Note: the PDK is modified. The flow below ran on ASAP7 with modified .lib files, in which the cells' delays, pin capacitances and power were randomly rescaled. The results are therefore not those of the original ASAP7. The other PDK files (.lef, .gds, wire RC) are unchanged.

[src/rtl/tqvp_uart_tx.sv]
// tqvp_uart_tx - TinyQV byte peripheral: register-bus driven UART transmitter.
//
// Bytes written to TXDATA are queued in a small FIFO and sent 8N1, LSB first.
// Each bit lasts DIV+1 clocks.
//
// Ports:
//   clk, rst_n            clock, asynchronous active-low reset
//   ui_in[0]              cts_n (active low clear-to-send); other bits unused
//   uo_out                {5'b0, fifo_empty, busy, tx}
//   address/data_in/data_write   host register write path
//   data_out              register read data, combinational from address
//
// Registers: 0 TXDATA (w: push, r: level), 1 STATUS, 2 DIV_LO, 3 DIV_HI,
//            4 CTRL {cts_use, parity_en, invert, enable}.
//
// Build option: define TQVP_UART_PARITY_EN to add CTRL bit2 (parity_en) and
// an even-parity bit between the data bits and the stop bit.
module tqvp_uart_tx #(
  parameter int unsigned FIFO_DEPTH  = 4,
  parameter logic [15:0] DEFAULT_DIV = 16'd103
) (
  input  logic       clk,
  input  logic       rst_n,
  input  logic [7:0] ui_in,
  output logic [7:0] uo_out,
  input  logic [3:0] address,
  input  logic [7:0] data_in,
  input  logic       data_write,
  output logic [7:0] data_out
);

  localparam int unsigned PTR_W = $clog2(FIFO_DEPTH);
  localparam int unsigned LVL_W = PTR_W + 1;

  typedef enum logic [2:0] {
    S_IDLE,
    S_START,
    S_DATA,
`ifdef TQVP_UART_PARITY_EN
    S_PARITY,
`endif
    S_STOP
  } state_t;

  // Control / configuration registers
  logic [15:0] div;
  logic        enable;
  logic        invert;
  logic        cts_use;
  logic        overflow;
  logic        parity_rd;

  // FIFO
  logic [7:0]       fifo_mem [FIFO_DEPTH];
  logic [PTR_W-1:0] wr_ptr;
  logic [PTR_W-1:0] rd_ptr;
  logic [LVL_W-1:0] level;
  logic             fifo_empty;
  logic             fifo_full;
  logic             push_req;
  logic             push_ok;
  logic             pop;

  // Transmitter
  state_t      state;
  state_t      state_n;
  logic [15:0] timer;
  logic [2:0]  bit_cnt;
  logic [7:0]  shift;
  logic        bit_done;
  logic        start_ok;
  logic        busy;
  logic        line;
  logic        tx;

  logic unused_in;
  assign unused_in = &{1'b0, ui_in[7:1]};

  assign fifo_empty = (level == '0);
  assign fifo_full  = (level == LVL_W'(FIFO_DEPTH));
  assign push_req   = data_write && (address == 4'h0);
  // A full FIFO still accepts a byte when the head leaves on the same edge.
  assign push_ok    = push_req && (!fifo_full || pop);

  assign bit_done = (timer == 16'd0);
  // cts_n only matters here, i.e. at the moment a frame would begin.
  assign start_ok = enable && !fifo_empty && (!cts_use || !ui_in[0]);

  // ---------------- register file ----------------
  always_ff @(posedge clk or negedge rst_n) begin
    if (!rst_n) begin
      div      <= DEFAULT_DIV;
      enable   <= 1'b0;
      invert   <= 1'b0;
      cts_use  <= 1'b0;
      overflow <= 1'b0;
    end else begin
      if (push_req && fifo_full && !pop) begin
        overflow <= 1'b1;
      end else if (data_write && address == 4'h1 && data_in[3]) begin
        overflow <= 1'b0;
      end
      if (data_write) begin
        case (address)
          4'h2: div[7:0]  <= data_in;
          4'h3: div[15:8] <= data_in;
          4'h4: begin
            enable  <= data_in[0];
            invert  <= data_in[1];
            cts_use <= data_in[3];
          end
          default: ;
        endcase
      end
    end
  end

`ifdef TQVP_UART_PARITY_EN
  logic parity_en;
  logic par_bit;

  always_ff @(posedge clk or negedge rst_n) begin
    if (!rst_n) begin
      parity_en <= 1'b0;
    end else if (data_write && address == 4'h4) begin
      parity_en <= data_in[2];
    end
  end

  // Parity is captured with the byte, before shifting destroys it.
  always_ff @(posedge clk) begin
    if (pop) begin
      par_bit <= ^fifo_mem[rd_ptr];
    end
  end

  assign parity_rd = parity_en;
`else
  assign parity_rd = 1'b0;
`endif

  // ---------------- FIFO ----------------
  always_ff @(posedge clk) begin
    if (push_ok) begin
      fifo_mem[wr_ptr] <= data_in;
    end
  end

  always_ff @(posedge clk or negedge rst_n) begin
    if (!rst_n) begin
      wr_ptr <= '0;
      rd_ptr <= '0;
      level  <= '0;
    end else begin
      if (push_ok) begin
        wr_ptr <= wr_ptr + 1'b1;
      end
      if (pop) begin
        rd_ptr <= rd_ptr + 1'b1;
      end
      case ({push_ok, pop})
        2'b10:   level <= level + 1'b1;
        2'b01:   level <= level - 1'b1;
        default: level <= level;
      endcase
    end
  end

  // ---------------- FSM: state register ----------------
  always_ff @(posedge clk or negedge rst_n) begin
    if (!rst_n) begin
      state <= S_IDLE;
    end else begin
      state <= state_n;
    end
  end

  // ---------------- FSM: next state ----------------
  always_comb begin
    state_n = state;
    case (state)
      S_IDLE: begin
        if (start_ok) state_n = S_START;
      end
      S_START: begin
        if (bit_done) state_n = S_DATA;
      end
      S_DATA: begin
        if (bit_done && bit_cnt == 3'd7) begin
`ifdef TQVP_UART_PARITY_EN
          state_n = parity_en ? S_PARITY : S_STOP;
`else
          state_n = S_STOP;
`endif
        end
      end
`ifdef TQVP_UART_PARITY_EN
      S_PARITY: begin
        if (bit_done) state_n = S_STOP;
      end
`endif
      S_STOP: begin
        // Chain straight into the next frame when possible: no idle gap.
        if (bit_done) state_n = start_ok ? S_START : S_IDLE;
      end
      default: state_n = S_IDLE;
    endcase
  end

  // ---------------- FSM: outputs ----------------
  always_comb begin
    busy = (state != S_IDLE);
    pop  = start_ok && ((state == S_IDLE) || (state == S_STOP && bit_done));
    line = 1'b1;
    case (state)
      S_START: line = 1'b0;
      S_DATA:  line = shift[0];
`ifdef TQVP_UART_PARITY_EN
      S_PARITY: line = par_bit;
`endif
      default: line = 1'b1;
    endcase
    tx = line ^ invert;
  end

  // ---------------- bit timer and data path ----------------
  // The timer reloads from the live DIV register, so a DIV write only takes
  // effect at the next bit boundary.
  always_ff @(posedge clk or negedge rst_n) begin
    if (!rst_n) begin
      timer   <= 16'd0;
      bit_cnt <= 3'd0;
    end else begin
      if (pop) begin
        timer   <= div;
        bit_cnt <= 3'd0;
      end else if (busy) begin
        timer <= bit_done ? div : timer - 16'd1;
        if (state == S_DATA && bit_done) begin
          bit_cnt <= bit_cnt + 3'd1;
        end
      end
    end
  end

  always_ff @(posedge clk) begin
    if (pop) begin
      shift <= fifo_mem[rd_ptr];
    end else if (state == S_DATA && bit_done) begin
      shift <= {1'b0, shift[7:1]};
    end
  end

  // ---------------- outputs / read mux ----------------
  assign uo_out = {5'b0, fifo_empty, busy, tx};

  always_comb begin
    data_out = 8'h00;
    case (address)
      4'h0: data_out = 8'(level);
      4'h1: data_out = {4'b0, overflow, fifo_empty, fifo_full, busy};
      4'h2: data_out = div[7:0];
      4'h3: data_out = div[15:8];
      4'h4: data_out = {4'b0, cts_use, parity_rd, invert, enable};
      default: data_out = 8'h00;
    endcase
  end

endmodule
[config.mk]
export PLATFORM = asap7
export DESIGN_NAME = tqvp_uart_tx
export DESIGN_NICKNAME = d
export VERILOG_FILES = /design/src/rtl/tqvp_uart_tx.sv
export SDC_FILE = /design/constraint.sdc
export NUM_CORES = 1
export LEC_CHECK = 0
export ABC_AREA = 1
export BC_NLDM_LIB_FILES = /design/modified/asap7sc7p5t_AO_RVT_FF_nldm_211120.lib /design/modified/asap7sc7p5t_INVBUF_RVT_FF_nldm_220122.lib /design/modified/asap7sc7p5t_OA_RVT_FF_nldm_211120.lib /design/modified/asap7sc7p5t_SIMPLE_RVT_FF_nldm_211120.lib /design/modified/asap7sc7p5t_SEQ_RVT_FF_nldm_220123.lib
export BUFFER_PORTS_ARGS = -buffer_cell BUFx4_ASAP7_75t_R
export CAP_MARGIN = 20
export CORE_MARGIN = 0.5
export CORE_UTILIZATION = 55
export CORNER = BC
export CTS_BUF_LIST = BUFx4_ASAP7_75t_R
export DETAILED_ROUTE_END_ITERATION = 10
export GPL_ROUTABILITY_DRIVEN = 0
export GPL_TIMING_DRIVEN = 0
export PLACE_DENSITY = 0.79
export RECOVER_POWER = 25
export SYNTH_ARGS = -nofsm -noshare
export SYNTH_HDL_FRONTEND = slang
export SYNTH_SLANG_ARGS = --single-unit
[constraint.sdc]
# times in ps, capacitances in fF
create_clock -name clk -period 465 [get_ports clk]
set_input_delay 23.25 -clock clk [delete_from_list [all_inputs] [get_ports clk]]
set_output_delay 23.25 -clock clk [all_outputs]
set_load 1 [all_outputs]
[asap7_excerpts/config.mk]
# Excerpt of asap7/config.mk
# The design's config.mk overrides what is set with ?=.
export DONT_USE_CELLS          = *x1p*_ASAP7* *xp*_ASAP7*
export DONT_USE_CELLS          += SDF* ICG*
export IO_PLACER_H             ?= M4
export IO_PLACER_V             ?= M5
export MIN_ROUTING_LAYER       ?= M2
export MIN_CLK_ROUTING_LAYER   ?= M4
export MAX_ROUTING_LAYER       ?= M7
[asap7_excerpts/tech.lef]
# Excerpt of asap7/lef/asap7_tech_1x_201209.lef
LAYER M1
  TYPE ROUTING ;
  DIRECTION VERTICAL ;
  PITCH 0.036 ;
  WIDTH 0.018 ;
END M1
LAYER M2
  TYPE ROUTING ;
  DIRECTION HORIZONTAL ;
  WIDTH 0.018 ;
  PITCH 0.045 0.036 ;
END M2
LAYER M3
  TYPE ROUTING ;
  DIRECTION VERTICAL ;
  PITCH 0.036 ;
  WIDTH 0.018 ;
END M3
LAYER M4
  TYPE ROUTING ;
  DIRECTION HORIZONTAL ;
  PITCH 0.048 ;
  WIDTH 0.024 ;
END M4
LAYER M5
  TYPE ROUTING ;
  DIRECTION VERTICAL ;
  PITCH 0.048 ;
  WIDTH 0.024 ;
END M5
LAYER M6
  TYPE ROUTING ;
  DIRECTION HORIZONTAL ;
  PITCH 0.064 ;
  WIDTH 0.032 ;
END M6
LAYER M7
  TYPE ROUTING ;
  DIRECTION VERTICAL ;
  PITCH 0.064 ;
  WIDTH 0.032 ;
  TYPE ROUTING ;
  DIRECTION VERTICAL ;
END M7
# Excerpt of asap7/lef/asap7sc7p5t_28_R_1x_220121a.lef
SITE asap7sc7p5t
  CLASS CORE ;
  SIZE 0.054 BY 0.270 ;
END asap7sc7p5t
[asap7_excerpts/setRC.tcl]
# Excerpt of asap7/setRC.tcl
# Resistance in kohm and capacitance in fF, per um of wire. Final timing uses extracted values instead.
set_layer_rc -layer M2 -resistance 4.62311E-02 -capacitance 1.84542E-01
set_layer_rc -layer M3 -resistance 3.63251E-02 -capacitance 1.53955E-01
set_layer_rc -layer M4 -resistance 2.03083E-02 -capacitance 1.89434E-01
set_layer_rc -layer M5 -resistance 1.93005E-02 -capacitance 1.71593E-01
set_layer_rc -layer M6 -resistance 1.18619E-02 -capacitance 1.76146E-01
set_layer_rc -layer M7 -resistance 1.25311E-02 -capacitance 1.47030E-01
set_wire_rc -signal -resistance 3.23151E-02 -capacitance 1.73323E-01
set_wire_rc -clock -resistance 5.13971E-02 -capacitance 1.44549E-01
[asap7_excerpts/modified/cells.lib]
/* Modified .lib (not the original ASAP7 values) */
/* An excerpt, not the whole library; the values are the modified ones that the flow read. It holds,
   for a selection of cell families, the type with the most total area after synthesis (run 1). Some
   cells of the worst setup path after layout (run 1) are included. Delay tables are given for some
   arcs of that path, cut to the rows and columns near its slews and loads. Where several tables fit
   an arc's edges, the slowest sets its delay; tables that set no delay on this path are left out.
   The other tables are samples, cut to their first index points. All files have the units and
   conditions of the first. Other cells, attributes and tables are omitted. */
/* /design/modified/asap7sc7p5t_AO_RVT_FF_nldm_211120.lib (modified) */
library (asap7sc7p5t_AO_RVT_FF_nldm_211120) {
  delay_model : table_lookup;
  capacitive_load_unit (1,ff);
  leakage_power_unit : "1pW";
  time_unit : "1ps";
  voltage_unit : "1V";
  nom_voltage : 0.77;
  lu_table_template (delay_template_7x7_x1) {
    variable_1 : input_net_transition;
    variable_2 : total_output_net_capacitance;
  }
  cell (AO21x1_ASAP7_75t_R) {
    area : 0.08748;
    leakage_power () {
      value : 194.376;
    }
    pin (Y) {
      direction : output;
      function : "(A1 * A2) + (B)";
      max_capacitance : 46.08;
      timing () {
        related_pin : "B";
        timing_sense : positive_unate;
        timing_type : combinational;
        when : "(!A1 * A2)";
        cell_fall (delay_template_7x7_x1) {
          index_1 ("10, 20");
          index_2 ("0.72, 1.44");
          values ( \
            "23.185, 26.331", \
            "26.1926, 29.3698" \
          );
        }
      }
    }
    pin (A1) {
      direction : input;
      capacitance : 0.613808;
    }
    pin (A2) {
      direction : input;
      capacitance : 0.627831;
    }
    pin (B) {
      direction : input;
      capacitance : 0.628118;
    }
  }
}
/* /design/modified/asap7sc7p5t_INVBUF_RVT_FF_nldm_220122.lib (modified) */
library (asap7sc7p5t_INVBUF_RVT_FF_nldm_211120) {
  lu_table_template (delay_template_7x7_x1) {
    variable_1 : input_net_transition;
    variable_2 : total_output_net_capacitance;
  }
  cell (BUFx2_ASAP7_75t_R) {
    area : 0.0729;
    leakage_power () {
      value : 186.134;
    }
    pin (Y) {
      direction : output;
      function : "A";
      max_capacitance : 92.16;
      timing () {
        related_pin : "A";
        timing_sense : positive_unate;
        timing_type : combinational;
        cell_rise (delay_template_7x7_x1) {
          index_1 ("5, 10, 20");
          index_2 ("1.44, 2.88");
          values ( \
            "14.8863, 17.5691", \
            "16.675, 19.351", \
            "19.8449, 22.5042" \
          );
        }
      }
    }
    pin (A) {
      direction : input;
      capacitance : 0.536649;
    }
  }
  cell (INVx1_ASAP7_75t_R) {
    area : 0.04374;
    leakage_power () {
      value : 84.8021;
    }
    pin (Y) {
      direction : output;
      function : "!A";
      max_capacitance : 46.08;
      timing () {
        related_pin : "A";
        timing_sense : negative_unate;
        timing_type : combinational;
        cell_fall (delay_template_7x7_x1) {
          index_1 ("10, 20, 40");
          index_2 ("1.44, 2.88, 5.76");
          values ( \
            "8.57165, 12.2793, 19.4126", \
            "10.973, 15.5076, 22.9491", \
            "14.058, 20.1898, 29.4299" \
          );
        }
      }
    }
    pin (A) {
      direction : input;
      capacitance : 0.594833;
    }
  }
}
/* /design/modified/asap7sc7p5t_OA_RVT_FF_nldm_211120.lib (modified) */
library (asap7sc7p5t_OA_RVT_FF_nldm_211120) {
  lu_table_template (delay_template_7x7_x1) {
    variable_1 : input_net_transition;
    variable_2 : total_output_net_capacitance;
  }
  cell (OAI21x1_ASAP7_75t_R) {
    area : 0.11664;
    leakage_power () {
      value : 188.644;
    }
    pin (Y) {
      direction : output;
      function : "(!A1 * !A2) + (!B)";
      max_capacitance : 46.08;
      timing () {
        related_pin : "A1";
        timing_sense : negative_unate;
        timing_type : combinational;
        cell_rise (delay_template_7x7_x1) {
          index_1 ("5, 10, 20");
          index_2 ("0.72, 1.44");
          values ( \
            "7.92906, 9.92164", \
            "9.4947, 11.456", \
            "12.1076, 14.5335" \
          );
        }
      }
    }
    pin (A1) {
      direction : input;
      capacitance : 1.40031;
    }
    pin (A2) {
      direction : input;
      capacitance : 1.21918;
    }
    pin (B) {
      direction : input;
      capacitance : 1.55815;
    }
  }
}
/* /design/modified/asap7sc7p5t_SIMPLE_RVT_FF_nldm_211120.lib (modified) */
library (asap7sc7p5t_SIMPLE_RVT_FF_nldm_250407) {
  lu_table_template (delay_template_7x7) {
    variable_1 : input_net_transition;
    variable_2 : total_output_net_capacitance;
  }
  power_lut_template (power_template_7x7) {
    variable_1 : input_transition_time;
    variable_2 : total_output_net_capacitance;
  }
  cell (AND2x2_ASAP7_75t_R) {
    area : 0.08748;
    cell_leakage_power : 225.732;
    leakage_power () {
      value : 225.732;
    }
    pin (Y) {
      direction : output;
      function : "(A * B)";
      max_capacitance : 92.16;
      timing () {
        related_pin : "A";
        timing_sense : positive_unate;
        timing_type : combinational;
        cell_rise (delay_template_7x7) {
          index_1 ("5, 10, 20");
          index_2 ("1.44, 2.88, 5.76");
          values ( \
            "11.7278, 13.736, 17.2001", \
            "12.5106, 14.5169, 17.9764", \
            "13.9077, 15.9246, 19.3943" \
          );
        }
      }
    }
    pin (A) {
      direction : input;
      capacitance : 0.412835;
    }
    pin (B) {
      direction : input;
      capacitance : 0.421218;
    }
  }
  cell (NAND2x1_ASAP7_75t_R) {
    area : 0.08748;
    cell_leakage_power : 86.8971;
    leakage_power () {
      value : 86.8971;
    }
    pin (Y) {
      direction : output;
      function : "(!A) + (!B)";
      max_capacitance : 46.08;
      timing () {
        related_pin : "B";
        timing_sense : negative_unate;
        timing_type : combinational;
        cell_rise (delay_template_7x7) {
          index_1 ("20, 40, 80");
          index_2 ("0.72, 1.44");
          values ( \
            "8.03696, 10.272", \
            "10.6638, 13.592", \
            "14.5997, 18.4554" \
          );
        }
      }
      internal_power () {
        related_pin : "B";
        rise_power (power_template_7x7) {
          index_1 ("5, 10");
          index_2 ("0.72, 1.44");
          values ( \
            "0.258992, 0.283162", \
            "0.236216, 0.257186" \
          );
        }
      }
    }
    pin (A) {
      direction : input;
      capacitance : 0.938713;
    }
    pin (B) {
      direction : input;
      capacitance : 0.940078;
    }
  }
  cell (NOR2x1_ASAP7_75t_R) {
    area : 0.08748;
    cell_leakage_power : 105.508;
    leakage_power () {
      value : 105.508;
    }
    pin (Y) {
      direction : output;
      function : "(!A * !B)";
      max_capacitance : 46.08;
      timing () {
        related_pin : "A";
        timing_sense : negative_unate;
        timing_type : combinational;
        cell_rise (delay_template_7x7) {
          index_1 ("5, 10, 20");
          index_2 ("0.72, 1.44, 2.88");
          values ( \
            "7.20765, 9.21438, 13.1393", \
            "8.5023, 10.5731, 14.5176", \
            "10.1702, 12.6392, 17.0222" \
          );
        }
      }
      internal_power () {
        related_pin : "B";
        rise_power (power_template_7x7) {
          index_1 ("5, 10");
          index_2 ("0.72, 1.44, 2.88");
          values ( \
            "0.36715, 0.375634, 0.382459", \
            "0.357716, 0.364752, 0.374025" \
          );
        }
      }
    }
    pin (A) {
      direction : input;
      capacitance : 0.893341;
    }
    pin (B) {
      direction : input;
      capacitance : 0.905436;
    }
  }
  cell (OR2x2_ASAP7_75t_R) {
    area : 0.08748;
    cell_leakage_power : 198.646;
    leakage_power () {
      value : 198.646;
    }
    pin (Y) {
      direction : output;
      function : "(A) + (B)";
      max_capacitance : 92.16;
      timing () {
        related_pin : "A";
        timing_sense : positive_unate;
        timing_type : combinational;
        cell_rise (delay_template_7x7) {
          index_1 ("5, 10");
          index_2 ("1.44, 2.88, 5.76");
          values ( \
            "18.1403, 21.1315, 26.4047", \
            "20.1224, 23.1059, 28.3888" \
          );
        }
      }
    }
    pin (A) {
      direction : input;
      capacitance : 0.597084;
    }
    pin (B) {
      direction : input;
      capacitance : 0.594924;
    }
  }
  cell (TIEHIx1_ASAP7_75t_R) {
    area : 0.04374;
    cell_leakage_power : 1.45294;
    leakage_power () {
      value : 1.45294;
    }
    pin (H) {
      direction : output;
      function : "1";
    }
  }
  cell (XOR2x2_ASAP7_75t_R) {
    area : 0.16038;
    cell_leakage_power : 294.936;
    leakage_power () {
      value : 294.936;
    }
    pin (Y) {
      direction : output;
      function : "(A * !B) + (!A * B)";
      max_capacitance : 92.16;
      timing () {
        related_pin : "A";
        timing_sense : non_unate;
        timing_type : combinational;
        cell_rise (delay_template_7x7) {
          index_1 ("10, 20");
          index_2 ("1.44, 2.88, 5.76");
          values ( \
            "23.2145, 25.6613, 29.8191", \
            "25.6259, 28.0747, 32.2351" \
          );
        }
      }
    }
    pin (A) {
      direction : input;
      capacitance : 0.766786;
    }
    pin (B) {
      direction : input;
      capacitance : 0.83294;
    }
  }
}
/* /design/modified/asap7sc7p5t_SEQ_RVT_FF_nldm_220123.lib (modified) */
library (asap7sc7p5t_SEQ_RVT_FF_nldm_220123) {
  lu_table_template (delay_template_7x7) {
    variable_1 : input_net_transition;
    variable_2 : total_output_net_capacitance;
  }
  power_lut_template (passive_power_template_7x1) {
    variable_1 : input_transition_time;
  }
  cell (DFFASRHQNx1_ASAP7_75t_R) {
    area : 0.37908;
    leakage_power () {
      value : 249.779;
    }
    pin (QN) {
      direction : output;
      function : "IQN";
      max_capacitance : 46.08;
      timing () {
        related_pin : "CLK";
        timing_sense : non_unate;
        timing_type : rising_edge;
        cell_rise (delay_template_7x7) {
          index_1 ("20, 40, 80");
          index_2 ("1.44, 2.88, 5.76");
          values ( \
            "48.2859, 54.5844, 65.0377", \
            "52.5268, 58.827, 69.2795", \
            "58.0889, 64.3852, 74.8314" \
          );
        }
      }
    }
    pin (CLK) {
      direction : input;
      capacitance : 0.543404;
      internal_power () {
        when : "(!D * !RESETN * !SETN * !QN)";
        rise_power (passive_power_template_7x1) {
          index_1 ("5, 10");
          values ( \
            "0.31443, 0.30988" \
          );
        }
      }
    }
    pin (D) {
      direction : input;
      capacitance : 0.673303;
    }
    pin (RESETN) {
      direction : input;
      capacitance : 0.867142;
    }
    pin (SETN) {
      direction : input;
      capacitance : 1.25762;
    }
    ff (IQN,IQNN) {
      clear : "!SETN";
      clocked_on : "CLK";
      next_state : "!D";
      preset : "!RESETN";
    }
  }
}
The following results are with the modified .lib, not the original.
Use of the excerpt's cells after synthesis (run 1)
Cells by type: DFFASRHQNx1 (count 48, area 18.196 µm²); NAND2x1 (count 75, area 6.561 µm²); NOR2x1 (count 62, area 5.424 µm²); AO21x1 (count 59, area 5.161 µm²); OAI21x1 (count 41, area 4.782 µm²); AND2x2 (count 47, area 4.112 µm²); INVx1 (count 59, area 2.581 µm²); XOR2x2 (count 13, area 2.085 µm²); BUFx2 (count 19, area 1.385 µm²); OR2x2 (count 3, area 0.262 µm²); TIEHIx1 (count 1, area 0.044 µm²); types not in the excerpt (23) (count 152, area 26.157 µm²); all cells (count 579, area 76.749 µm²).

Worst setup path after layout (run 1), arc by arc
With extracted wires. A load is pins plus wire; the timer also models wire resistance, so a delay can differ from the table's value at that load.

Kind: reg2out. Launch clock arrival: 55.9 ps.

Arcs: DFFASRHQNx1 (timing arc CLK -> QN, edges rise -> rise, wire delay to the input 0.0 ps, input transition 23.1 ps, load 2.39 fF, cell delay 52.9 ps); INVx1 (timing arc A -> Y, edges rise -> fall, wire delay to the input 0.3 ps, input transition 26.7 ps, load 3.36 fF, cell delay 18.3 ps); NAND2x1 (timing arc B -> Y, edges fall -> rise, wire delay to the input 0.2 ps, input transition 24.4 ps, load 1.39 fF, cell delay 10.8 ps); INVx1 (timing arc A -> Y, edges rise -> fall, wire delay to the input 0.1 ps, input transition 14.2 ps, load 2.02 fF, cell delay 11.2 ps); AO21x1 (timing arc B -> Y, edges fall -> fall, wire delay to the input 0.1 ps, input transition 14.7 ps, load 0.85 fF, cell delay 25.2 ps); XOR2x2 (timing arc A -> Y, edges fall -> rise, wire delay to the input 0.0 ps, input transition 11.4 ps, load 0.78 fF, cell delay 22.4 ps); BUFx2 (timing arc A -> Y, edges rise -> rise, wire delay to the input 0.1 ps, input transition 6.7 ps, load 0.64 fF, cell delay 14.0 ps); BUFx4 (timing arc A -> Y, edges rise -> rise, wire delay to the input 0.1 ps, input transition 6.1 ps, load 1.16 fF, cell delay 19.3 ps).

Arrival time: 230.8 ps. Required time: 441.8 ps. Path slack: 210.9 ps.

The following results are with the modified .lib, not the original.
==> load_flow_metrics.sql, run 1 <==
INSERT INTO impl_metrics (metric_group, metric, value, unit) VALUES
('sta', 'maxSlewViolCount', '0', ''),
('place', 'hpwl', '1.00', 'mm'),
('sta', 'clock.fmax', '3940', 'MHz'),
('critical_path', 'critPathKind', 'flip-flop to output port', ''),
('route', 'antenna_violating_nets_post_route', '0', ''),
('yosys', 'synth.avg_cell_area', '0.133', 'um^2'),
('route', 'post_route_wl', '1.31', 'mm'),
('yosys', 'synth_comb_area_leader', 'simple AND/OR/NAND/NOR gates', ''),
('power', 'sw_pwr', '0.000476', 'W'),
('power', 'sequentialPowerShare', '0.421', ''),
('power', 'power.ir.vdd_worst', '3.99', 'mV'),
('power', 'design_power_total', '0.00119', 'W'),
('clock_tree', 'htreeDepth', '3', ''),
('yosys', 'synthDominantAreaCellType', 'DFFASRHQNx1_ASAP7_75t_R', ''),
('power', 'power_density', '13900', 'nW/um^2'),
('yosys', 'synth_xor_xnor_area_share', '0.0355', ''),
('clock_tree', 'cts_root_buf', 'BUFx4_ASAP7_75t_R', ''),
('global_route', 'grt.overflow.total', '0', ''),
('final_layout', 'final_layout_size_suffix_gt1_frac', '0.292', ''),
('hold_path', 'hold_path_depth', '4', ''),
('route', 'violation_count_after_the_first_detailed_routing_iteration', '62', ''),
('critical_path', 'ff2ff_setup_slack', '228', 'ps'),
('clock_tree', 'clkTransAtPathRegs', '24', 'ps'),
('floorplan', 'core', '137', 'um^2'),
('clock_tree', 'clk-insertion-delay-late', '57', 'ps'),
('clock_tree', 'clock_path_buffers', '2', ''),
('floorplan', 'initial_utilization', '0.562', ''),
('clock_tree', 'num_cts_buffers', '9', ''),
('clock_tree', 'clock_sinks', '88', ''),
('yosys', 'async_set_or_reset_register_ratio_after_synthesis', '0.545', ''),
('critical_path', 'worst_setup_path_end_kind', 'output port', ''),
('sta', 'timing.setup.tns', '0', 'ps'),
('hold_path', 'hold_class', 'input port to flip-flop', ''),
('final_layout', 'flow.area_growth_from_synthesis', '12.3', '%'),
('route', 'firstDrtPassIters', '4', ''),
('yosys', 'seq_total_area_yosys', '0.389', ''),
('critical_path', 'critical_path_startpoint_category', 'flip-flop', ''),
('global_route', 'grt_pass1_wl', '2.15', 'mm'),
('sta', 'timing.clock.skew', '4.17', 'ps'),
('floorplan', 'die_height', '12.8', 'um'),
('sta', 'final_hold_viol_count', '0', ''),
('route', 'total_number_of_vias', '4897', ''),
('yosys', 'syn_area', '76.7', 'um^2'),
('global_route', 'first_global_vias', '4509', ''),
('floorplan', 'fp-row-count', '43', ''),
('hold_path', 'worstHoldStart', 'data_in[0]', ''),
('sta', 'slew-limit-headroom', '0.402', ''),
('global_route', 'grt_max_degree', '44', ''),
('sta', 'worst_pin_slew', '191', 'ps'),
('yosys', 'post_synth_fa_ha_maj_area_fraction', '0', ''),
('floorplan', 'ios', '39', ''),
('sta', 'layout_worst_path_cycle_share', '0.546', ''),
('floorplan', 'fp.dieW', '12.8', 'um'),
('power', 'power_frac_clock', '0.134', ''),
('yosys', 'synth_flop_cell', 'DFFASRHQNx1_ASAP7_75t_R', ''),
('floorplan', 'fp.dieArea', '164', 'um^2'),
('route', 'route.detailed.vias_per_inst', '6.38', ''),
('clock_tree', 'tritoncts', 'done', ''),
('yosys', 'yosys.area_share.simple', '0.323', ''),
('power', 'power_leakage', '96.6', 'nW'),
('final_layout', 'antenna_cells_inserted', '0', ''),
('yosys', 'synth-compound-area-share', '0.174', ''),
('status', 'status', 'finished clean', ''),
('sta', 'setup-violations-final', '0', ''),
('yosys', 'synthDistinctLibCells', '34', ''),
('power', 'sw_frac_of_total', '0.399', ''),
('yosys', 'synth.top_cells.by_area', 'DFFASRHQNx1_ASAP7_75t_R 24%, DFFHQNx1_ASAP7_75t_R 15%, NAND2x1_ASAP7_75t_R 8.5%', ''),
('yosys', 'post_synthesis_cell_count', '579', ''),
('sta', 'fin_worst_hold_slack', '3.38', 'ps'),
('critical_path', 'worst_r2r_path_cells', '10', ''),
('critical_path', 'reg2reg_to', 'timer[3]', '');
==> cell usage after synthesis, types with 4 or more instances <==
master and instances:
AND2x2_ASAP7_75t_R 47, AND3x1_ASAP7_75t_R 17, AO21x1_ASAP7_75t_R 59, AOI21x1_ASAP7_75t_R 8
BUFx2_ASAP7_75t_R 19, BUFx3_ASAP7_75t_R 4, DFFASRHQNx1_ASAP7_75t_R 48, DFFHQNx1_ASAP7_75t_R 40
INVx1_ASAP7_75t_R 59, NAND2x1_ASAP7_75t_R 75, NAND2x2_ASAP7_75t_R 10, NAND3x1_ASAP7_75t_R 8
NOR2x1_ASAP7_75t_R 62, NOR2x2_ASAP7_75t_R 25, OA21x2_ASAP7_75t_R 9, OAI21x1_ASAP7_75t_R 41
OAI22x1_ASAP7_75t_R 6, XNOR2x2_ASAP7_75t_R 4, XOR2x2_ASAP7_75t_R 13
==> power by group through the flow <==
stage / Combinational, W / Clock, W / Sequential, W
finish: 0.000533 / 0.000160 / 0.000503
global route: 0.000559 / 0.000169 / 0.000509
CTS: 0.000533 / 0.000162 / 0.000502
detailed placement: 0.000529 / 0 / 0.000512
global placement: 0.000521 / 0 / 0.000511
floorplan: 0.000469 / 0 / 0.000501
==> per-stage QoR <==
stage          setup WS, ps  area [um^2]  instances
2_1_floorplan           252         79.0        630
3_3_place_gp            235         83.7        738
3_5_place_dp            233         83.7        738
4_1_cts                 208         86.0        766
5_1_grt                 198         86.2        768
6_report                211         86.2        768
==> logic make-up after synthesis <==
kind of cell / count (synthesis)
flip-flops: 88
buffers and inverters: 92
AND/OR/NAND/NOR: 252
AO/OA/AOI/OAI: 128
XOR/XNOR: 17
other: 2
==> timing repair <==
item / CTS / global route
hold buffers: 12 / 2
resized for setup: 0 / 0
endpoints found under the hold margin: 95 / 2
==> worst max-delay path: stages (launching register included) <==
cell                     delay, ps
DFFASRHQNx1_ASAP7_75t_R         53
INVx1_ASAP7_75t_R               18
NAND2x1_ASAP7_75t_R             11
INVx1_ASAP7_75t_R               11
AO21x1_ASAP7_75t_R              25
XOR2x2_ASAP7_75t_R              22
BUFx2_ASAP7_75t_R               14
BUFx4_ASAP7_75t_R               19
==> routing by layer <==
metal | wire length, um | vias up | track usage
M5 | 31 | 0 | 0.0325
M3 | 650 | 228 | 0.204
M4 | 105 | 31 | 0.0179
M1 | - | 1960 | -
M7 | 0 | - | 0
M6 | 0 | 0 | 0
M2 | 523 | 2678 | 0.254
==> cells in the final DEF (no fill, tap or decap), types with 25 or more instances in the layout <==
cell type                count
NAND2x1_ASAP7_75t_R         75
NOR2x1_ASAP7_75t_R          62
INVx1_ASAP7_75t_R           60
AO21x1_ASAP7_75t_R          59
DFFASRHQNx1_ASAP7_75t_R     48
TIEHIx1_ASAP7_75t_R         48
AND2x2_ASAP7_75t_R          47
OAI21x1_ASAP7_75t_R         41
DFFHQNx1_ASAP7_75t_R        40
BUFx2_ASAP7_75t_R           34
BUFx4_ASAP7_75t_R           31
NOR2x2_ASAP7_75t_R          25
==> registers in the layout, indices dropped and copies added (netlist names) <==
register / cells
div: 16
bit_cnt: 3
state: 2
enable: 1
timer: 16
shift: 8
rd_ptr: 2
cts_use: 1
level: 3
overflow: 1
fifo_mem: 32
invert: 1
wr_ptr: 2
==> worst max-delay path by stage <==
stage,startpoint,endpoint,slack (ps),cells after the start
finish,state[0],uo_out[0],211,7
global route,state[0],uo_out[0],198,7
CTS,state[0],uo_out[0],208,7
detailed placement,timer[0],fifo_mem[3][6],233,11
global placement,timer[0],timer[3],235,10
floorplan,timer[0],fifo_mem[3][3],252,11
==> final cells by class <==
type | count | area, um^2
fill | 725 | 50.5
multi-input combinational | 397 | 40.9
sequential | 88 | 29.9
timing repair buffer | 36 | 3.24
buffer | 31 | 3.19
inverter | 61 | 2.76
tap | 86 | 2.51
tie | 53 | 2.32
clock buffer | 10 | 1.02
clock inverter | 6 | 0.408
Power figures use the tool's default switching activity.
==> run 2, diff against run 1 <==
- clock period: 465 -> 240 ps (I/O delays scaled with it)
The following results are with the modified .lib, not the original.
==> load_flow_metrics.sql, run 2 (synthesis gave the netlist of run 1 again) <==
INSERT INTO impl_metrics (metric_group, metric, value, unit) VALUES
('critical_path', 'crit_fanout', '10', ''),
('global_route', 'grt.overflow.total', '0', ''),
('floorplan', 'fp.dieArea', '164', 'um^2'),
('sta', 'fin_worst_hold_slack', '3.02', 'ps'),
('power', 'power.ir.vdd_worst', '7.80', 'mV'),
('final_layout', 'fill_cells', '702', ''),
('route', 'total_number_of_vias', '5045', ''),
('power', 'power_density', '26800', 'nW/um^2'),
('route', 'route.detailed.vias_per_inst', '6.35', ''),
('sta', 'layout_worst_path_cycle_share', '0.960', ''),
('place', 'port_buffers', '22', ''),
('clock_tree', 'clkTransAtPathRegs', '23', 'ps'),
('clock_tree', 'cts_root_buf', 'BUFx4_ASAP7_75t_R', ''),
('status', 'status', 'finished clean', ''),
('critical_path', 'critPathKind', 'flip-flop to flip-flop', ''),
('clock_tree', 'tritoncts', 'done', ''),
('final_layout', 'multi_input_area', '40.9', 'um^2'),
('place', 'hpwl', '1.00', 'mm'),
('sta', 'worst_pin_slew', '192', 'ps'),
('power', 'internal-power', '0.00143', 'W'),
('sta', 'timing.final.crit_period', '230', 'ps'),
('final_layout', 'post_layout_nonfiller_instances', '795', ''),
('clock_tree', 'clock_sinks', '88', ''),
('sta', 'maxSlewViolCount', '0', ''),
('floorplan', 'ios', '39', ''),
('critical_path', 'crit_top_cell', 'NAND2x2_ASAP7_75t_R', ''),
('power', 'comb_power_share', '0.463', ''),
('critical_path', 'cpLargestDelayFamily', 'simple AND/OR/NAND/NOR gates', ''),
('final_layout', 'layout.area.seq', '29.9', 'um^2'),
('global_route', 'globalRouteTotalUtil', '0.109', ''),
('final_layout', 'flow.area_growth_from_synthesis', '15.2', '%'),
('sta', 'setup-violations-final', '0', ''),
('route', 'antenna_violating_nets_post_route', '0', ''),
('final_layout', 'layout.nets', '727', ''),
('critical_path', 'critPathArrivalTime', '275', 'ps'),
('critical_path', 'critPathMaxStageDelay', '57', 'ps'),
('final_layout', 'top_register', 'fifo_mem', ''),
('sta', 'clock.fmax', '4340', 'MHz'),
('critical_path', 'crit_chain', 'NAND2x2 -> NOR2x2 -> NAND2x2 -> OAI21x1 -> NAND2x2 -> NAND2x2 -> INVx4 -> BUFx12f -> OAI21x1 -> OAI21x1', ''),
('final_layout', 'postLayoutCellArea', '88.4', 'um^2'),
('place', 'detailed_place.area', '83.7', 'um^2'),
('global_route', 'grt_pass1_wl', '2.24', 'mm'),
('final_layout', 'largest_reg_flops', '32', ''),
('sta', 'setup_repair_after_global_routing_missed_its_margin', 'false', ''),
('route', 'firstDrtPassIters', '4', ''),
('final_layout', 'antenna_cells_inserted', '0', ''),
('hold_path', 'hold_class', 'input port to flip-flop', ''),
('route', 'drc', '0', ''),
('sta', 'final_hold_viol_count', '0', ''),
('floorplan', 'initial_utilization', '0.562', ''),
('sta', 'slew-limit-headroom', '0.399', ''),
('critical_path', 'critical_path.slowest_cell', 'DFFASRHQNx1_ASAP7_75t_R', ''),
('critical_path', 'cp_data_required_time', '284', 'ps'),
('final_layout', 'final_layout_size_suffix_gt1_frac', '0.326', ''),
('power', 'sw_pwr', '0.000937', 'W'),
('sta', 'timing.clock.skew', '4.52', 'ps'),
('critical_path', 'ff2ff_setup_slack', '10', 'ps'),
('global_route', 'grt_max_degree', '44', ''),
('run', 'drv_cap', '0', ''),
('critical_path', 'cp_num_buf_inv', '2', ''),
('floorplan', 'fp.dieW', '12.8', 'um'),
('route', 'violation_count_after_the_first_detailed_routing_iteration', '58', ''),
('clock_tree', 'htreeDepth', '3', ''),
('place', 'placed_cells', '738', ''),
('clock_tree', 'num_cts_buffers', '9', ''),
('floorplan', 'core', '137', 'um^2'),
('power', 'power_frac_clock', '0.130', ''),
('clock_tree', 'clock_path_buffers', '2', ''),
('power', 'power_leakage', '100', 'nW'),
('final_layout', 'most_common_library_cell_in_the_layout_ignoring_fill_and_taps', 'NAND2x1_ASAP7_75t_R', ''),
('floorplan', 'fp-row-count', '43', ''),
('clock_tree', 'clk-insertion-delay-late', '58', 'ps'),
('final_layout', 'largest_registers', 'fifo_mem: 32 flops, div: 16 flops, timer: 16 flops', ''),
('critical_path', 'critical_path_startpoint_category', 'flip-flop', ''),
('route', 'post_route_wl', '1.38', 'mm'),
('power', 'design_power_total', '0.00237', 'W'),
('route', 'route.detailed.wl_per_inst', '1.73', 'um'),
('power', 'sequentialPowerShare', '0.407', ''),
('power', 'sw_frac_of_total', '0.395', ''),
('final_layout', 'highest_count_cells_in_the_layout_ignoring_fill_and_taps', '74 x NAND2x1_ASAP7_75t_R, 62 x NOR2x1_ASAP7_75t_R, 59 x AO21x1_ASAP7_75t_R', ''),
('floorplan', 'die_height', '12.8', 'um'),
('critical_path', 'worst_setup_path_end_kind', 'flip-flop', ''),
('global_route', 'first_global_vias', '4685', '');
## run 2: final timing paths
kind | startpoint | to | cells past startpoint
max | timer[0] | timer[3] | 10
min | address[2] | invert | 4
max reg2reg | timer[0] | timer[3] | 10
min reg2reg | fifo_mem[2][4] | fifo_mem[2][4] | 1
max in group asynchronous | rst_n | div[7] | 5
min in group asynchronous | rst_n | div[2] | 5
## run 2: area by class of cell
type / instances / area share
multi-input combinational: 397 / 0.463
sequential: 88 / 0.338
timing repair buffer: 64 / 0.0615
buffer: 30 / 0.0353
inverter: 61 / 0.0318
tap: 86 / 0.0284
tie: 53 / 0.0262
clock buffer: 10 / 0.0115
clock inverter: 6 / 0.00462
## run 2: timing repair
item / 4_1_cts / 5_1_grt
setup buffers: 2 / 7
setup endpoints to repair: 2 / 15
pin swaps: 0 / 4
hold endpoints to repair: 100 / 0
hold buffers: 33 / 0
gates resized for setup: 0 / 5
## run 2: tightest hold or removal path, delay by kind of cell
kind	cells	cell delay, ps
simple gates	2	26
buf+inv	1	19
compound gates	1	18
## run 2: through the flow
step / setup WS (ps) / TNS (ps) / utilization
final: 9.65 / 0 / 0.647
after global routing: 3.34 / 0 / 0.647
after CTS: -0.139 / -0.139 / 0.642
after detailed placement: 8.04 / 0 / 0.613
after global placement: 10.2 / 0 / 0.613
after floorplan: 27.1 / 0 / -
## run 2: metal layers
metal | wire (um) | global-route usage
M7 | 0 | 0
M6 | 0 | 0
M2 | 530 | 0.259
M4 | 112 | 0.0196
M5 | 29 | 0.0315
M3 | 702 | 0.220
## run 2: power groups by stage
stage,Clock [W],Combinational [W],Sequential [W]
final,0.000309,0.00110,0.000965
after detailed placement,0,0.00103,0.000993
after floorplan,0,0.000908,0.000970
after global placement,0,0.00101,0.000990
after CTS,0.000313,0.00106,0.000969
after global routing,0.000328,0.00115,0.000977
==> run 3, diff against run 2 <==
- CORE_MARGIN: 0.5 -> 1
- PLACE_DENSITY: 0.79 -> 0.75
The following results are with the modified .lib, not the original.
==> load_flow_metrics.sql, run 3 (synthesis gave the netlist of run 1 again) <==
INSERT INTO impl_metrics (metric_group, metric, value, unit) VALUES
('final_layout', 'final_layout_size_suffix_gt1_frac', '0.320', ''),
('power', 'power_density', '26700', 'nW/um^2'),
('critical_path', 'cp_data_required_time', '228', 'ps'),
('critical_path', 'cp_num_buf_inv', '2', ''),
('final_layout', 'largest_reg_flops', '32', ''),
('critical_path', 'ff2ff_setup_slack', '11', 'ps'),
('final_layout', 'layout.area.seq', '29.9', 'um^2'),
('critical_path', 'critPathKind', 'flip-flop to output port', ''),
('route', 'route.detailed.vias_per_inst', '6.35', ''),
('final_layout', 'antenna_cells_inserted', '0', ''),
('global_route', 'first_global_vias', '4744', ''),
('final_layout', 'flow.area_growth_from_synthesis', '14.9', '%'),
('hold_path', 'worstHoldStart', 'address[1]', ''),
('place', 'hpwl', '1.04', 'mm'),
('final_layout', 'top_register', 'fifo_mem', ''),
('route', 'total_number_of_vias', '5033', ''),
('clock_tree', 'num_cts_buffers', '9', ''),
('global_route', 'grt.overflow.total', '0', ''),
('clock_tree', 'clk-insertion-delay-late', '57', 'ps'),
('status', 'status', 'finished clean', ''),
('critical_path', 'critical_path.slowest_cell', 'DFFASRHQNx1_ASAP7_75t_R', ''),
('floorplan', 'fp.dieW', '13.8', 'um'),
('critical_path', 'worst_setup_path_end_kind', 'output port', ''),
('sta', 'timing.final.crit_period', '232', 'ps'),
('critical_path', 'cp_num_cells', '6', ''),
('final_layout', 'largest_registers', 'fifo_mem: 32 flops, div: 16 flops, timer: 16 flops', ''),
('critical_path', 'worst_r2r_path_cells', '10', ''),
('sta', 'maxSlewViolCount', '0', ''),
('global_route', 'grt_max_degree', '44', ''),
('run', 'drv_cap', '0', ''),
('place', 'port_buffers', '22', ''),
('sta', 'setup_repair_after_global_routing_missed_its_margin', 'false', ''),
('clock_tree', 'clkTransAtPathRegs', '23', 'ps'),
('critical_path', 'reg2reg_to', 'timer[1]', ''),
('clock_tree', 'tritoncts', 'done', ''),
('sta', 'worst_pin_slew', '177', 'ps'),
('sta', 'timing.clock.skew', '4.48', 'ps'),
('floorplan', 'ios', '39', ''),
('critical_path', 'endpoint', 'data_out[2]', ''),
('critical_path', 'crit_fanout', '4', ''),
('sta', 'layout_worst_path_cycle_share', '0.965', ''),
('global_route', 'grt_pass1_wl', '2.30', 'mm'),
('sta', 'setup-violations-final', '0', ''),
('power', 'power_leakage', '99.6', 'nW'),
('floorplan', 'fp-row-count', '43', ''),
('route', 'route.detailed.wl_per_inst', '1.78', 'um'),
('sta', 'final_hold_viol_count', '0', ''),
('sta', 'clock.fmax', '4320', 'MHz'),
('critical_path', 'r2r_startpoint', 'timer[13]', ''),
('final_layout', 'highest_count_cells_in_the_layout_ignoring_fill_and_taps', '74 x NAND2x1_ASAP7_75t_R, 62 x NOR2x1_ASAP7_75t_R, 59 x INVx1_ASAP7_75t_R, 59 x AO21x1_ASAP7_75t_R, 51 x BUFx2_ASAP7_75t_R', ''),
('sta', 'slew-limit-headroom', '0.447', ''),
('clock_tree', 'cts_root_buf', 'BUFx4_ASAP7_75t_R', ''),
('route', 'antenna_violating_nets_post_route', '0', ''),
('hold_path', 'hold_path_depth', '5', ''),
('hold_path', 'hold_class', 'input port to flip-flop', ''),
('global_route', 'globalRouteTotalUtil', '0.0943', ''),
('floorplan', 'core', '137', 'um^2'),
('critical_path', 'crit_top_cell', 'AND2x2_ASAP7_75t_R', ''),
('critical_path', 'worst_setup_path_startpoint', 'level[0]', ''),
('floorplan', 'fp.dieArea', '191', 'um^2'),
('final_layout', 'multi_input_area', '40.9', 'um^2'),
('floorplan', 'initial_utilization', '0.562', ''),
('critical_path', 'critPathMaxStageDelay', '55', 'ps'),
('route', 'drc', '0', ''),
('floorplan', 'die_height', '13.8', 'um'),
('final_layout', 'layout.nets', '725', ''),
('sta', 'timing.setup.tns', '0', 'ps'),
('critical_path', 'crit_chain', 'AND2x2 -> NAND2x1 -> INVx1 -> AND2x2 -> OR4x1 -> BUFx4', ''),
('clock_tree', 'clock_path_buffers', '2', ''),
('critical_path', 'critical_path_startpoint_category', 'flip-flop', ''),
('final_layout', 'fill_cells', '709', ''),
('route', 'post_route_wl', '1.41', 'mm'),
('final_layout', 'most_common_library_cell_in_the_layout_ignoring_fill_and_taps', 'NAND2x1_ASAP7_75t_R', ''),
('route', 'violation_count_after_the_first_detailed_routing_iteration', '82', ''),
('clock_tree', 'htreeDepth', '3', ''),
('clock_tree', 'clock_sinks', '88', ''),
('route', 'firstDrtPassIters', '4', ''),
('critical_path', 'cpLargestDelayFamily', 'simple AND/OR/NAND/NOR gates', ''),
('power', 'power.ir.vdd_worst', '7.93', 'mV'),
('critical_path', 'critPathArrivalTime', '220', 'ps'),
('final_layout', 'final_core_utilization', '0.645', '');
[run 3: cell types whose count changed in the layout (fill, tap and decap cells not counted)]
cell / previous run / this run
INVx1_ASAP7_75t_R: 56 / 59
INVx2_ASAP7_75t_R: 6 / 3
BUFx3_ASAP7_75t_R: 13 / 11
[run 3: worst min path at each step]
| stage | slack (ps) | end |
|---|---|---|
| 6_report | 2 | overflow |
| 3_3_place_gp | 37 | timer[12] |
| 4_1_cts | 0.1 | overflow |
| 2_1_floorplan | -16 | div[0] |
| 3_5_place_dp | 38 | timer[12] |
| 5_1_grt | 0.7 | overflow |
[run 3: layout make-up]
type                       count  area share
multi-input combinational    397       0.464
sequential                    88       0.339
timing repair buffer          62      0.0597
buffer                        30      0.0354
inverter                      61      0.0316
tap                           86      0.0284
tie                           53      0.0263
clock buffer                  10      0.0116
clock inverter                 6     0.00446
[run 3: per-layer routing]
layer / wire [um] / GRT usage / vias to the layer above
M2: 587 / 0.231 / 2786
M4: 94 / 0.0194 / 32
M7: 0 / 0 / -
M5: 25 / 0.0219 / 0
M3: 705 / 0.189 / 205
M6: 0 / 0 / 0
M1: - / - / 2010
[run 3: timing repair]
| item | CTS | global route |
|---|---|---|
| resized for setup | 3 | 0 |
| hold buffers | 33 | 0 |
| endpoints found under the setup margin | 1 | 29 |
| hold endpoints to repair | 100 | 0 |
| pin swaps | 0 | 4 |
| setup buffers | 1 | 6 |
[run 3: through the flow]
stage,instances,instance area (um^2),hold WS (ps),worst slack (ps),power [W]
floorplan,630,79.0,-15.9,27.1,0.00188
global placement,738,83.7,37.4,9.82,0.00200
detailed placement,738,83.7,37.7,6.64,0.00202
CTS,788,87.7,0.107,0.231,0.00234
global route,793,88.2,0.697,0.762,0.00244
finish,793,88.2,2.47,8.35,0.00236
[run 3: tightest hold or removal path, delay by kind of cell]
family / cells / cell delay (ps)
AND/OR/NAND/NOR: 2 / 27
buffers and inverters: 2 / 26
AO/OA/AOI/OAI: 1 / 9
[run 3: power by group]
group / switching, W / leakage [nW] / internal, W
clock: 0.000197 / 2.26 / 0.000111
sequential: 0.000155 / 14.6 / 0.000811
combinational: 0.000582 / 82.7 / 0.000500
total: 0.000934 / 99.6 / 0.00142
